[config.mk]
export PLATFORM = asap7
export DESIGN_NAME = mem_arbiter
export DESIGN_NICKNAME = d
export VERILOG_FILES = /design/src/rtl/mem_arbiter.sv
export SDC_FILE = /design/constraint.sdc
export NUM_CORES = 1
export LEC_CHECK = 0
export ABC_AREA = 1
export BUFFER_PORTS_ARGS = -buffer_cell BUFx2_ASAP7_75t_R
export CORE_MARGIN = 1
export CORE_UTILIZATION = 49
export CORNER = TC
export CTS_CLUSTER_SIZE = 25
export DETAILED_ROUTE_END_ITERATION = 12
export MAX_ROUTING_LAYER = M5
export PLACE_DENSITY = 0.83
export SYNTH_ARGS = -nofsm -noshare
export SYNTH_HDL_FRONTEND = slang
export SYNTH_SLANG_ARGS = --single-unit
export TNS_END_PERCENT = 5
[constraint.sdc]
# times in ps, capacitances in fF
create_clock -name i_clk -period 263 [get_ports i_clk]
set_input_delay 39.45 -clock i_clk [delete_from_list [all_inputs] [get_ports i_clk]]
set_output_delay 39.45 -clock i_clk [all_outputs]
set_load 2 [all_outputs]
[src/rtl/mem_arbiter.sv]
// Two-requester (fetch/data) arbiter in front of a single-port memory, one transaction at a time.
// Optional macro MEM_ARBITER_RR_EN switches the contention policy from dmem-first to round-robin.
module mem_arbiter #(
  parameter int TIMEOUT = 255
) (
  input  logic        i_clk,
  input  logic        i_rst,
  input  logic        i_imem_req,
  input  logic [31:0] i_imem_addr,
  output logic        o_imem_gnt,
  output logic        o_imem_rvalid,
  output logic [31:0] o_imem_rdata,
  output logic        o_imem_err,
  input  logic        i_dmem_req,
  input  logic [31:0] i_dmem_addr,
  input  logic        i_dmem_wen,
  input  logic [31:0] i_dmem_wdata,
  input  logic [3:0]  i_dmem_mask,
  output logic        o_dmem_gnt,
  output logic        o_dmem_rvalid,
  output logic [31:0] o_dmem_rdata,
  output logic        o_dmem_err,
  output logic        o_mem_req,
  output logic [31:0] o_mem_addr,
  output logic        o_mem_wen,
  output logic [31:0] o_mem_wdata,
  output logic [3:0]  o_mem_mask,
  input  logic        i_mem_ready,
  input  logic        i_mem_rvalid,
  input  logic [31:0] i_mem_rdata
);

  localparam int CW = (TIMEOUT < 2) ? 1 : $clog2(TIMEOUT + 1);

  typedef enum logic [1:0] {IDLE, ISSUE, WAIT_RESP} state_t;

  state_t        state, state_next;
  logic          owner_d;
  logic [31:0]   addr, wdata;
  logic          wen;
  logic [3:0]    mask;
  logic [CW-1:0] wdog;
  logic          pick_d, grant, timeout_hit, resp, abort;

`ifdef MEM_ARBITER_RR_EN
  logic last_d;

  always_ff @(posedge i_clk) begin
    if (i_rst)      last_d <= 1'b1;
    else if (grant) last_d <= pick_d;
  end

  assign pick_d = i_dmem_req && (!i_imem_req || !last_d);
`else
  assign pick_d = i_dmem_req;
`endif

  assign grant       = (state == IDLE) && (i_imem_req || i_dmem_req);
  assign timeout_hit = (wdog == CW'(TIMEOUT - 1));
  // A response landing on the timeout cycle wins over the abort.
  assign resp        = (state == WAIT_RESP) && i_mem_rvalid;
  assign abort       = (state == WAIT_RESP) && !i_mem_rvalid && timeout_hit;

  always_comb begin
    state_next = state;
    case (state)
      IDLE:      if (grant) state_next = ISSUE;
      ISSUE:     if (i_mem_ready) state_next = WAIT_RESP;
      WAIT_RESP: if (resp || abort) state_next = IDLE;
      default:   state_next = IDLE;
    endcase
  end

  always_ff @(posedge i_clk) begin
    if (i_rst) state <= IDLE;
    else       state <= state_next;
  end

  always_ff @(posedge i_clk) begin
    if (i_rst) begin
      owner_d <= 1'b0;
      addr    <= '0;
      wen     <= 1'b0;
      wdata   <= '0;
      mask    <= '0;
    end else if (grant) begin
      owner_d <= pick_d;
      addr    <= pick_d ? i_dmem_addr : i_imem_addr;
      wen     <= pick_d & i_dmem_wen;
      wdata   <= pick_d ? i_dmem_wdata : 32'h0;
      mask    <= pick_d ? i_dmem_mask : 4'hF;
    end
  end

  // Watchdog idles at zero so it is already clear on every entry to WAIT_RESP.
  always_ff @(posedge i_clk) begin
    if (i_rst)                    wdog <= '0;
    else if (state != WAIT_RESP)  wdog <= '0;
    else if (!timeout_hit)        wdog <= wdog + CW'(1);
  end

  always_comb begin
    o_imem_gnt    = 1'b0;
    o_dmem_gnt    = 1'b0;
    o_imem_rvalid = 1'b0;
    o_dmem_rvalid = 1'b0;
    o_imem_err    = 1'b0;
    o_dmem_err    = 1'b0;
    o_imem_rdata  = 32'h0;
    o_dmem_rdata  = 32'h0;
    o_mem_req     = 1'b0;
    o_mem_addr    = 32'h0;
    o_mem_wen     = 1'b0;
    o_mem_wdata   = 32'h0;
    o_mem_mask    = 4'h0;
    if (!i_rst) begin
      o_dmem_gnt  = grant && pick_d;
      o_imem_gnt  = grant && !pick_d;
      o_mem_req   = (state == ISSUE);
      o_mem_addr  = addr;
      o_mem_wen   = wen;
      o_mem_wdata = wdata;
      o_mem_mask  = mask;
      if (resp || abort) begin
        if (owner_d) begin
          o_dmem_rvalid = 1'b1;
          o_dmem_err    = abort;
          o_dmem_rdata  = (resp && !wen) ? i_mem_rdata : 32'h0;
        end else begin
          o_imem_rvalid = 1'b1;
          o_imem_err    = abort;
          o_imem_rdata  = resp ? i_mem_rdata : 32'h0;
        end
      end
    end
  end

endmodule

* Yosys cells after proc, flatten, opt, wreduce, memory -nomap -nowiden
Cells that the tools add are included.
Storage, ports and cells: bits in registers 80, bits of input ports 139, output and inout port bits 140, logic and storage cells 65
Operators by class: add/sub/neg operators 1, equality and inequality tests 7, multiplexer cells 34, bitwise operators 1, reductions and logical operators 15
Operator list (number):
- $mux W32 | 12
- $mux W1 | 16
- $add A8 B1 Y8 const B | 1
- $eq A8 B8 Y1 const B | 1
- $mux W4 | 2
- $logic_and A1 B1 Y1 | 7
- $mux W2 | 3
- $ne A2 B2 Y1 const B | 3
- $pmux W2 S3 | 1
- $logic_not A1 Y1 | 3
- $reduce_and A3 Y1 | 1
- $eq A2 B1 Y1 const B | 1
- $eq A2 B2 Y1 const B | 1
- $logic_not A2 Y1 | 1
- $logic_or A1 B1 Y1 | 2
- $ne A2 B1 Y1 const B | 1
- $reduce_or A2 Y1 | 1
- $and A1 B1 Y1 | 1

* Longest topological paths before layout
Gate-level depths: netlist of the first run.
depth in word-level cells 7, gate-level depth with buffers 8, gate-level depth less buffers 6

* Least setup slack after synthesis of the first run
OpenSTA, ideal clock, no wires.
kind reg-to-output, start point reg wdog[0], end point out o_dmem_rdata[10], arrival time 214.1 ps, data required time 223.6 ps, setup slack 9.4 ps, cell stages (with the launch flop) 9, path buffers 2, cells stage by stage DFFHQNx1 INVx4 NOR2x2 NAND2x2 NOR2x2 AOI21x1 BUFx6f BUFx16f NOR3x2
On the way: cells in the longest elaborated chain, start to end 5
Ends and longest elaborated chain:
- from (decl) | RTL line 42 | logic [CW-1:0] wdog;
- from (signal assigned) | RTL line 99 | else if (!timeout_hit) wdog <= wdog + CW'(1);
- $eq A8 B8 Y1 | RTL line 59 | assign timeout_hit = (wdog == CW'(TIMEOUT - 1));
- $logic_and A1 B1 Y1 | RTL line 62 | assign abort = (state == WAIT_RESP) && !i_mem_rvalid && timeout_hit;
- $logic_or A1 B1 Y1 | RTL line 124 | if (resp || abort) begin
- $mux W32 | RTL line 124
- $mux W32 | RTL line 116 | if (!i_rst) begin
- to (decl) | RTL line 21 | output logic [31:0] o_dmem_rdata,
No other way between the ends.

* Final worst setup path of the first run
start point reg wdog[0], end point out o_dmem_rdata[27]
The elaborated chain is that of the path after synthesis.

==> results of run 1 <==
[metal layers]
layer	routed length, um	GRT usage	part of all wire	up-vias
M4	251	0.0568	0.13	130
M3	913	0.212	0.46	484
M5	111	0.0432	0.056	0
M6	0	-	0	0
M7	0	-	0	-
M1	-	-	-	2477
M2	695	0.235	0.35	3275
[registers in the layout, summed over array words and instances, names as in the netlist]
register	cells
wdata	32
addr	32
owner_d	1
wdog	8
state	2
mask	4
wen	1
[power by group through the flow]
stage / Sequential, mW / Combinational, mW / Clock [mW]
6_report: 0.456 / 0.379 / 0.272
5_1_grt: 0.458 / 0.395 / 0.285
4_1_cts: 0.455 / 0.379 / 0.274
3_5_place_dp: 0.471 / 0.365 / 0
3_3_place_gp: 0.470 / 0.360 / 0
2_1_floorplan: 0.470 / 0.271 / 0
[what timing repair did]
item                       4_1_cts  5_1_grt
resized for setup               67       10
hold buffers                    36        1
hold endpoints to repair        36        1
pin swaps                       23        3
setup endpoints to repair       70       71
[worst reg2reg max path: stages, from the launching register on]
cell,delay [ps]
DFFHQNx1,64
BUFx3,29
NAND2x2,16
NOR2x2,19
INVx2,26
BUFx6f,37
AO32x1,38
[cell usage in the layout (no fill, tap or decap), types with 28 or more instances in the layout]
master / count
BUFx2: 261
NOR2x1: 83
AO32x1: 33
NOR3x2: 28
NAND3x1: 33
BUFx3: 56
BUFx6f: 28
AND2x2: 36
AO21x1: 66
AND3x1: 36
DFFHQNx1: 79
OA21x2: 34
[cell type report]
| type | instances | share of cell area |
|---|---|---|
| clock inverter | 4 | 0.00348 |
| sequential | 80 | 0.223 |
| inverter | 23 | 0.0111 |
| timing repair buffer | 351 | 0.284 |
| tap | 90 | 0.0250 |
| clock buffer | 12 | 0.0168 |
| multi-input combinational | 390 | 0.437 |
[kinds of logic (layout without fill, tap and decap cells)]
family / Yosys count / after routing / synth area share
XOR/XNOR: 2 / 2 / 0.00422
buffers and inverters: 80 / 390 / 0.0913
flip-flops: 80 / 80 / 0.307
AND/OR/NAND/NOR: 245 / 245 / 0.404
AO/OA/AOI/OAI: 143 / 143 / 0.194
[metrics by stage]
step,hold slack [ps],util,std cells
finish,8.95,0.695,950
global route,8.51,0.695,950
CTS,1.04,0.691,949
detailed placement,61.8,0.649,897
global placement,61.2,0.649,897
floorplan,50.7,-,550
[final timing paths]
path,start,to,slack (ps),depth (start not counted)
setup / recovery,wdog[0],o_dmem_rdata[27],-81,8
hold / removal,i_mem_ready,state[0],9,4
setup reg to reg,state[0],wdata[17],22,6
hold reg to reg,mask[3],mask[3],62,1
==> metrics.md, run 1 <==
| Metric | Value |
|---|---|
| Yosys cell types | `28` |
| DR iter-0 viols | `210` |
| Cells after Synth | `between 500 and 600` |
| PortBufs | `between 200 and 300` |
| Setup crit end kind | `output pin` |
| Post-DR vias/cell | `6.70` |
| Total gr overflow | `0` |
| Multi-input logic area | `roughly 46 um2` |
| Reg power frac | `0.412` |
| Psw | `around 0.36 mW` |
| Most frequent CP cell | `NOR2x2` |
| Most common cell in the netlist | `NOR2x1` |
| I/O pins | `279` |
| Failing checks | `negative setup slack` |
| Critical path peak fanout | `16` |
| Max Cap Viol | `0` |
| Crit-path slowest cell | `DFFHQNx1` |
| Syn Area/Cell | `roughly 0.14 um2` |
| Placed Area | `about 98 um2` |
| RSZ-0062 raised after global routing | `true` |
| WP data arrival | `304 ps` |
| Post-route design area | `105 um2` |
| Final setup margin | `-80.6 ps` |
| Delay-heaviest family, CP | `buffers and inverters` |
| Initial Util | `0.504` |
| Area Growth Syn to Fin | `38.0%` |
| First-pass GRT wire length | `between 3000 and 4000 um` |
| # diodes | `0` |
| Clock Root Buffer | `BUFx4` |
| Fill count | `between 700 and 800` |
| #FFs+latches synth | `80` |
| Clock Tree Buf Depth | `2` |
| Final worst-path cycle share | `1.31` |
| Min-delay worst type | `in -> reg` |
| Peak supply drop | `roughly 4.0 mV` |
| Storage cell area | `between 20 and 25 um2` |
| Yosys warns | `1` |
| FFs w/ async S/R, synth | `0` |
| Tmin final | `between 300 and 400 ps` |
| Combinational power share | `0.343` |
| Worst Tran Pin Value | `approximately 110 ps` |
| Clock share of power | `0.246` |
| Vias | `between 6000 and 7000` |
| TritonCTS clock tree | `done` |
| # clock sinks | `80` |
| Setup Skew | `3.34 ps` |
| DRC viols | `0` |
| Postcts setup bufs | `0` |
| Core ar. | `around 150 um2` |
| Total GRT Usage | `0.145` |
| Setup-failing EPs final | `70` |
| Status | `finished, violations left` |
| Sequential share of the synthesized area | `0.307` |
| Slew Limit Headroom | `0.666` |
| Synthesized area | `~76 um2` |
| CP Cell Sequence | `INVx4 > NOR2x2 > NAND2x2 > NOR2x2 > AOI21x1 > BUFx10 > NOR3x2 > BUFx6f` |
| DR pass1 iterations | `4` |
| Area contributors post-synth | `DFFHQNx1 (31%), NOR3x2 (11%), NOR2x1 (9.6%)` |
| Total Neg Setup Slack | `-4126 ps` |
| Switching portion of total power | `0.322` |
| Power Total | `1.11 mW` |
| Internal power | `~0.75 mW` |
| Layout Nets | `994` |
| Site Rows | `45` |
| Worst setup SP type | `register` |
| Fraction of layout cells with a size suffix above 1 | `0.571` |
| Die H | `14.5 um` |
| Htree depth | `3` |
| Syn nets | `slightly below 700` |
| Delay of the slowest cell on the worst path | `between 60 and 70 ps` |
| Power Density | `10600 nW/um2` |
| Setup CP Type | `reg -> out` |
| Max Slew Vio Count | `0` |
| Final hold viol count | `0` |
| Share of the synthesized area in the top cell type | `0.307` |
| Clock network latency to the later pin of the worst-skew pair | `between 60 and 70 ps` |
| DIE AREA | `roughly 210 um2` |
| Area leader, netlist | `DFFHQNx1` |
| Fmax | `about 2900 MHz` |
| Place WS | `-10.0 ps` |
| Final WL | `1970 um` |
| Die X | `~14 um` |
| Dominant synthesized flop cell | `DFFHQNx1` |
| Critical path required time | `224 ps` |
| Remaining antenna violation count | `0` |
| Synth top cells by count | `NOR2x1 (83), DFFHQNx1 (80), AO21x1 (66)` |
| Critical path buffer and inverter count | `3` |
| Routed WL per cell | `a little over 2 um` |
| Leakage | `100 nW` |
| Largest net degree at the start of global routing | `between 40 and 50` |
| CTS Buf Count | `9` |
| DPL Wire Length | `roughly 1500 um` |
| GPL Wtd Cong | `roughly 0.66` |
| Worst-path clk slew | `roughly 25 ps` |
| Vias in the first global route | `6258` |
Note: power is estimated with default switching activity, not from simulation.
==> run 2: changes to the inputs <==
Settings changed: CAP_MARGIN from default to 20, GPL_TIMING_DRIVEN from default to 0.
==> metrics.md, run 2 (same netlist as run 1, synthesis figures left out) <==
| Metric | Value |
|---|---|
| Largest net degree at the start of global routing | `17 (-65%)` |
| TritonCTS clock tree | `done` |
| DIE AREA | `209 um2 (unchanged)` |
| Levels on crit path | `9 (+1)` |
| Site Rows | `45 (unchanged)` |
| Total gr overflow | `0 (unchanged)` |
| Worst r2r dst | `addr[11]` |
| Fraction of layout cells with a size suffix above 1 | `0.586 (+0.0152)` |
| Fmax | `2920 MHz (+0.17%)` |
| Critical path buffer and inverter count | `4 (+1)` |
| Failing checks | `negative setup slack` |
| Total GRT Usage | `0.147 (+0.00235)` |
| Non-filler cells, final | `984 (+3.6%)` |
| First-pass GRT wire length | `3080 um (+0.56%)` |
| # diodes | `0 (unchanged)` |
| Delay of the slowest cell on the worst path | `71 ps (+5 ps)` |
| DPL Wire Length | `1570 um (+5.6%)` |
| Setup crit end kind | `output pin` |
| Placed Area | `98.8 um2 (+0.92%)` |
| Leakage | `106 nW (+5.6%)` |
| Critical path peak fanout | `6 (-10)` |
| Status | `finished, violations left` |
| DR WL M3 | `889 um (-2.6%)` |
| Largest regs | `addr x32, wdata x32, wdog x8` |
| Place WS | `-24.0 ps (-14.0 ps)` |
| PortBufs | `277 (-0.36%)` |
| R2r setup slk | `21 ps (-2 ps)` |
| Critical path required time | `224 ps (about the same)` |
| Clock Tree Buf Depth | `2 (unchanged)` |
| DRT M2 WL | `665 um (-4.3%)` |
| Crit-path slowest cell | `DFFHQNx2` |
| Power Density | `10000 nW/um2 (-5.0%)` |
| WP data arrival | `304 ps (about the same)` |
| End of the critical path | `o_dmem_rdata[3]` |
| RSZ-0062 raised after global routing | `true` |
| DRC viols | `0 (unchanged)` |
| Setup CP Type | `reg -> out` |
| Slew Limit Headroom | `0.784 (+0.119)` |
| Initial Util | `0.504 (unchanged)` |
| # clock sinks | `80 (unchanged)` |
| Total Neg Setup Slack | `-4478 ps (-352 ps)` |
| Post-DR vias/cell | `6.56 (-2.1%)` |
| Commonest non-fill, non-tap cell in the layout | `BUFx2` |
| Core ar. | `151 um2 (unchanged)` |
| DR iter-0 viols | `144 (-31%)` |
| Max Slew Vio Count | `0 (unchanged)` |
| Worst setup SP type | `register` |
| Vias in the first global route | `6409 (+2.4%)` |
| Clock Root Buffer | `BUFx4` |
| Die H | `14.5 um (unchanged)` |
| CTS Buf Count | `9 (unchanged)` |
| GPL Wtd Cong | `0.695 (+5.0%)` |
| CP Launch Point | `wdog[0]` |
| Fill count | `692 (-5.7%)` |
| Storage cell area | `23.3 um2 (unchanged)` |
| Most frequent cells in the layout | `BUFx2 (303), NOR2x1 (82), DFFHQNx1 (79)` |
| Most frequent CP cell | `NOR2x2` |
| Vias | `6456 (+1.4%)` |
| Inst Count DP | `917 (+2.2%)` |
| DR pass1 iterations | `4 (unchanged)` |
| Setup Skew | `4.36 ps (+1.02 ps)` |
| Area Growth Syn to Fin | `42.2%` |
| Layout Nets | `1028 (+3.4%)` |
| Final hold viol count | `0 (unchanged)` |
| Routed wire length on M4 | `284 um (+13%)` |
| Post-route design area | `108 um2 (+3.0%)` |
| Clock network latency to the later pin of the worst-skew pair | `66 ps (+2 ps)` |
| Final WL | `1960 um (-0.66%)` |
| Worst Tran Pin Value | `69.1 ps (-37.9 ps)` |
| Tmin final | `343 ps (-0.596 ps)` |
| Multi-input logic area | `45.9 um2 (about the same)` |
| I/O pins | `279 (unchanged)` |
| Routed WL per cell | `1.99 um (-4.1%)` |
| Min-delay worst type | `in -> reg` |
| Worst-path clk slew | `28 ps (+3 ps)` |
| Die X | `14.5 um (unchanged)` |
| Setup-failing EPs final | `70 (unchanged)` |
| Max Cap Viol | `0 (unchanged)` |
| Reg2reg start | `state[0]` |
| Final worst-path cycle share | `1.30 (-0.00227)` |
| Worst reg2reg path depth | `6 (unchanged)` |
| Htree depth | `3 (unchanged)` |
| Delay-heaviest family, CP | `buffers and inverters` |
| CP Cell Sequence | `INVx4 > NOR2x2 > NAND2x2 > NOR2x2 > AOI21x1 > BUFx6f > BUFx16f > NOR3x2 > BUFx3` |
| Final setup margin | `-80.0 ps (+0.596 ps)` |
| Peak supply drop | `3.37 mV (-15%)` |
| Remaining antenna violation count | `0 (unchanged)` |
run 2: changes by cell type in the layout (fill, tap and decap cells not counted), sizes merged:
cell	before	now
INV	27	29
BUF	363	394
CKINVDC	0	1
run 2: area by class of cell:
class / count / share of cell area
plain buffers: 57 / 0.0567
multi-input cells: 390 / 0.424
clock buffers: 9 / 0.00850
clock inverters: 7 / 0.00904
flip-flops and latches: 80 / 0.216
well taps: 90 / 0.0243
repair buffers: 328 / 0.251
inverters: 23 / 0.0105
run 2: worst min path at each step:
stage               slack (ps)  endpoint  cells after the start           start
floorplan                   51   mask[0]                      2  i_dmem_mask[0]
global placement            61   mask[3]                      1         mask[3]
detailed placement          62   mask[3]                      1         mask[3]
CTS                        0.7   mask[0]                      3  i_dmem_mask[0]
global route               0.7   mask[0]                      3  i_dmem_mask[0]
finish                     0.5   mask[0]                      3  i_dmem_mask[0]
run 2: what timing repair did:
item,CTS,global route
pin swaps,3,2
hold buffers,36,0
hold endpoints to repair,36,0
cloned,4,0
resized for setup,84,8
setup endpoints to repair,70,71
setup buffers,9,2
run 2: worst min-delay path: cells and delay by family:
family,cells,cell delay [ps]
buf+inv,2,24
compound gates,1,17
run 2: per-stage QoR:
stage	hold slack [ps]	power [mW]	util
global route	0.726	1.11	0.716
global placement	61.1	0.835	0.655
detailed placement	62.2	0.841	0.655
finish	0.544	1.08	0.716
floorplan	50.7	0.741	-
CTS	0.693	1.08	0.712
run 2: power breakdown:
| part | switching (mW) | leakage, nW | internal [mW] |
|---|---|---|---|
| sequential | 0.0222 | 18.0 | 0.433 |
| combinational | 0.207 | 85.9 | 0.191 |
| clock | 0.149 | 2.06 | 0.0801 |
| total | 0.379 | 106 | 0.704 |
run 2: per-layer routing:
layer / global-route usage / vias up / share of wire
M7: - / - / 0
M3: 0.218 / 505 / 0.45
M6: - / 0 / 0
M1: - / 2550 / -
M4: 0.0613 / 128 / 0.15
M2: 0.228 / 3273 / 0.34
M5: 0.0487 / 0 / 0.061
==> run 3: changes to the inputs <==
Settings changed: CTS_BUF_LIST from default to BUFx8_ASAP7_75t_R BUFx16f_ASAP7_75t_R, SLEW_MARGIN from default to 20.
==> metrics.md, run 3 (same netlist as run 1, synthesis figures left out) <==
| Metric | Value |
|---|---|
| Worst-path clk slew | `19 ps (-8 ps)` |
| DIE AREA | `209 um2 (unchanged)` |
| Worst setup SP type | `register` |
| Setup CP Type | `reg -> out` |
| Critical path required time | `224 ps (about the same)` |
| Most frequent CP cell | `NOR2x2` |
| Post-DR vias/cell | `6.51 (-0.77%)` |
| DPL Wire Length | `1570 um (unchanged)` |
| Core ar. | `151 um2 (unchanged)` |
| Delay-heaviest family, CP | `buffers and inverters` |
| # clock sinks | `80 (unchanged)` |
| Min-delay worst type | `in -> reg` |
| Die H | `14.5 um (unchanged)` |
| CTS Buf Count | `9 (unchanged)` |
| Failing checks | `negative setup slack` |
| Layout Nets | `992 (-3.5%)` |
| WP data arrival | `291 ps (-12 ps)` |
| Placed Area | `98.8 um2 (unchanged)` |
| PortBufs | `277 (unchanged)` |
| Clock Root Buffer | `BUFx8` |
| Commonest non-fill, non-tap cell in the layout | `BUFx2` |
| Final setup margin | `-67.6 ps (+12.4 ps)` |
| Final WL | `1900 um (-3.0%)` |
| Power Density | `10700 nW/um2 (+6.5%)` |
| Max Slew Vio Count | `0 (unchanged)` |
| Total gr overflow | `0 (unchanged)` |
| Htree depth | `3 (unchanged)` |
| GPL Wtd Cong | `0.695 (unchanged)` |
| Fill count | `731 (+5.6%)` |
| Clock Tree Buf Depth | `2 (unchanged)` |
| TritonCTS clock tree | `done` |
| # diodes | `0 (unchanged)` |
| I/O pins | `279 (unchanged)` |
| Post-route design area | `106 um2 (-1.8%)` |
| Setup crit end kind | `output pin` |
| Hold buffers post-CTS | `0 (-100%)` |
| Vias | `6172 (-4.4%)` |
| Max Cap Viol | `0 (unchanged)` |
| Slew Limit Headroom | `0.781 (-0.00310)` |
| Total GRT Usage | `0.143 (-0.00373)` |
| Vias in the first global route | `6204 (-3.2%)` |
| Worst Tran Pin Value | `70.1 ps (+0.993 ps)` |
| DRC viols | `0 (unchanged)` |
| Largest regs | `addr x32, wdata x32, wdog x8` |
| Setup-failing EPs final | `70 (unchanged)` |
| Initial Util | `0.504 (unchanged)` |
| First-pass GRT wire length | `2990 um (-2.7%)` |
| Area Growth Syn to Fin | `39.6%` |
| Routed WL per cell | `2.00 um (+0.67%)` |
| Final hold viol count | `0 (unchanged)` |
| Die X | `14.5 um (unchanged)` |
| Delay of the slowest cell on the worst path | `68 ps (-3 ps)` |
| Largest net degree at the start of global routing | `17 (unchanged)` |
| Final Util | `0.703 (-0.0130)` |
| Crit-path slowest cell | `DFFHQNx2` |
| Leakage | `105 nW (-1.3%)` |
| Inst Count DP | `917 (unchanged)` |
| Clock network latency to the later pin of the worst-skew pair | `54 ps (-11 ps)` |
| Fmax | `3020 MHz (+3.7%)` |
| Power Total | `1.13 mW (+4.6%)` |
| Critical path peak fanout | `6 (unchanged)` |
| Status | `finished, violations left` |
| Worst Hold Margin | `6.37 ps (+5.82 ps)` |
| Most frequent cells in the layout | `BUFx2 (267), NOR2x1 (82), DFFHQNx1 (79)` |
| DR iter-0 viols | `145 (+0.69%)` |
| Peak supply drop | `3.57 mV (+6.0%)` |
| Tmin final | `331 ps (-12.4 ps)` |
| Remaining antenna violation count | `0 (unchanged)` |
| Fraction of layout cells with a size suffix above 1 | `0.569 (-0.0174)` |
| Critical path buffer and inverter count | `4 (unchanged)` |
| Site Rows | `45 (unchanged)` |
| Setup Skew | `2.88 ps (-1.48 ps)` |
| DR pass1 iterations | `4 (unchanged)` |
| Non-filler cells, final | `948 (-3.7%)` |
| Final worst-path cycle share | `1.26 (-0.0471)` |
| CP Cell Sequence | `INVx4 > NOR2x2 > NAND2x2 > NOR2x2 > AOI21x1 > BUFx6f > BUFx16f > NOR3x2 > BUFx3` |
| RSZ-0062 raised after global routing | `true` |
[run 3: what timing repair did]
item                       in CTS  in global routing
setup buffers                   9                  2
gates resized for setup        84                  8
gates cloned                    4                  0
pin swaps                       3                  2
setup endpoints to repair      70                 70
[run 3: worst register-to-register path: stages (launching register included)]
cell and delay [ps]:
DFFHQNx1 64, BUFx3 28, NAND2x2 18, NOR2x2 24
INVx2 24, BUFx2 39, OA21x2 30
[run 3: cell type report]
type                    instances  area, um2  area share
flip-flops and latches         80       23.3       0.220
clock inverters                 7      0.977     0.00921
repair buffers                292       24.5       0.231
clock buffers                   9       1.57      0.0148
well taps                      90       2.62      0.0247
multi-input cells             390       45.9       0.432
plain buffers                  57       6.12      0.0577
inverters                      23       1.14      0.0107
[run 3: routing by layer]
| metal | vias up | wire (um) | GRT usage |
|---|---|---|---|
| M1 | 2478 | - | - |
| M4 | 130 | 278 | 0.0615 |
| M5 | 0 | 126 | 0.0509 |
| M7 | - | 0 | - |
| M2 | 3085 | 645 | 0.221 |
| M6 | 0 | 0 | - |
| M3 | 479 | 848 | 0.209 |
[run 3: worst paths after layout]
check	slack, ps	to	start	depth (start not counted)
max	-68	o_dmem_rdata[3]	wdog[0]	9
min	6	wdata[12]	i_dmem_wdata[12]	2
max reg2reg	24	addr[24]	state[0]	6
min reg2reg	62	mask[1]	mask[1]	1
[run 3: metrics by stage]
stage | worst slack [ps] | setup TNS (ps)
global route | -78.9 | -4278
finish | -67.6 | -3556
detailed placement | -24.0 | -661
floorplan | 9.43 | 0
global placement | -22.1 | -597
CTS | -68.0 | -3569
[run 3: power breakdown]
group          internal (mW)  switching, mW  leakage (nW)
Combinational          0.185          0.203          83.4
Sequential             0.435         0.0221          18.0
Clock                  0.135          0.152          3.13
Total                  0.754          0.378           105
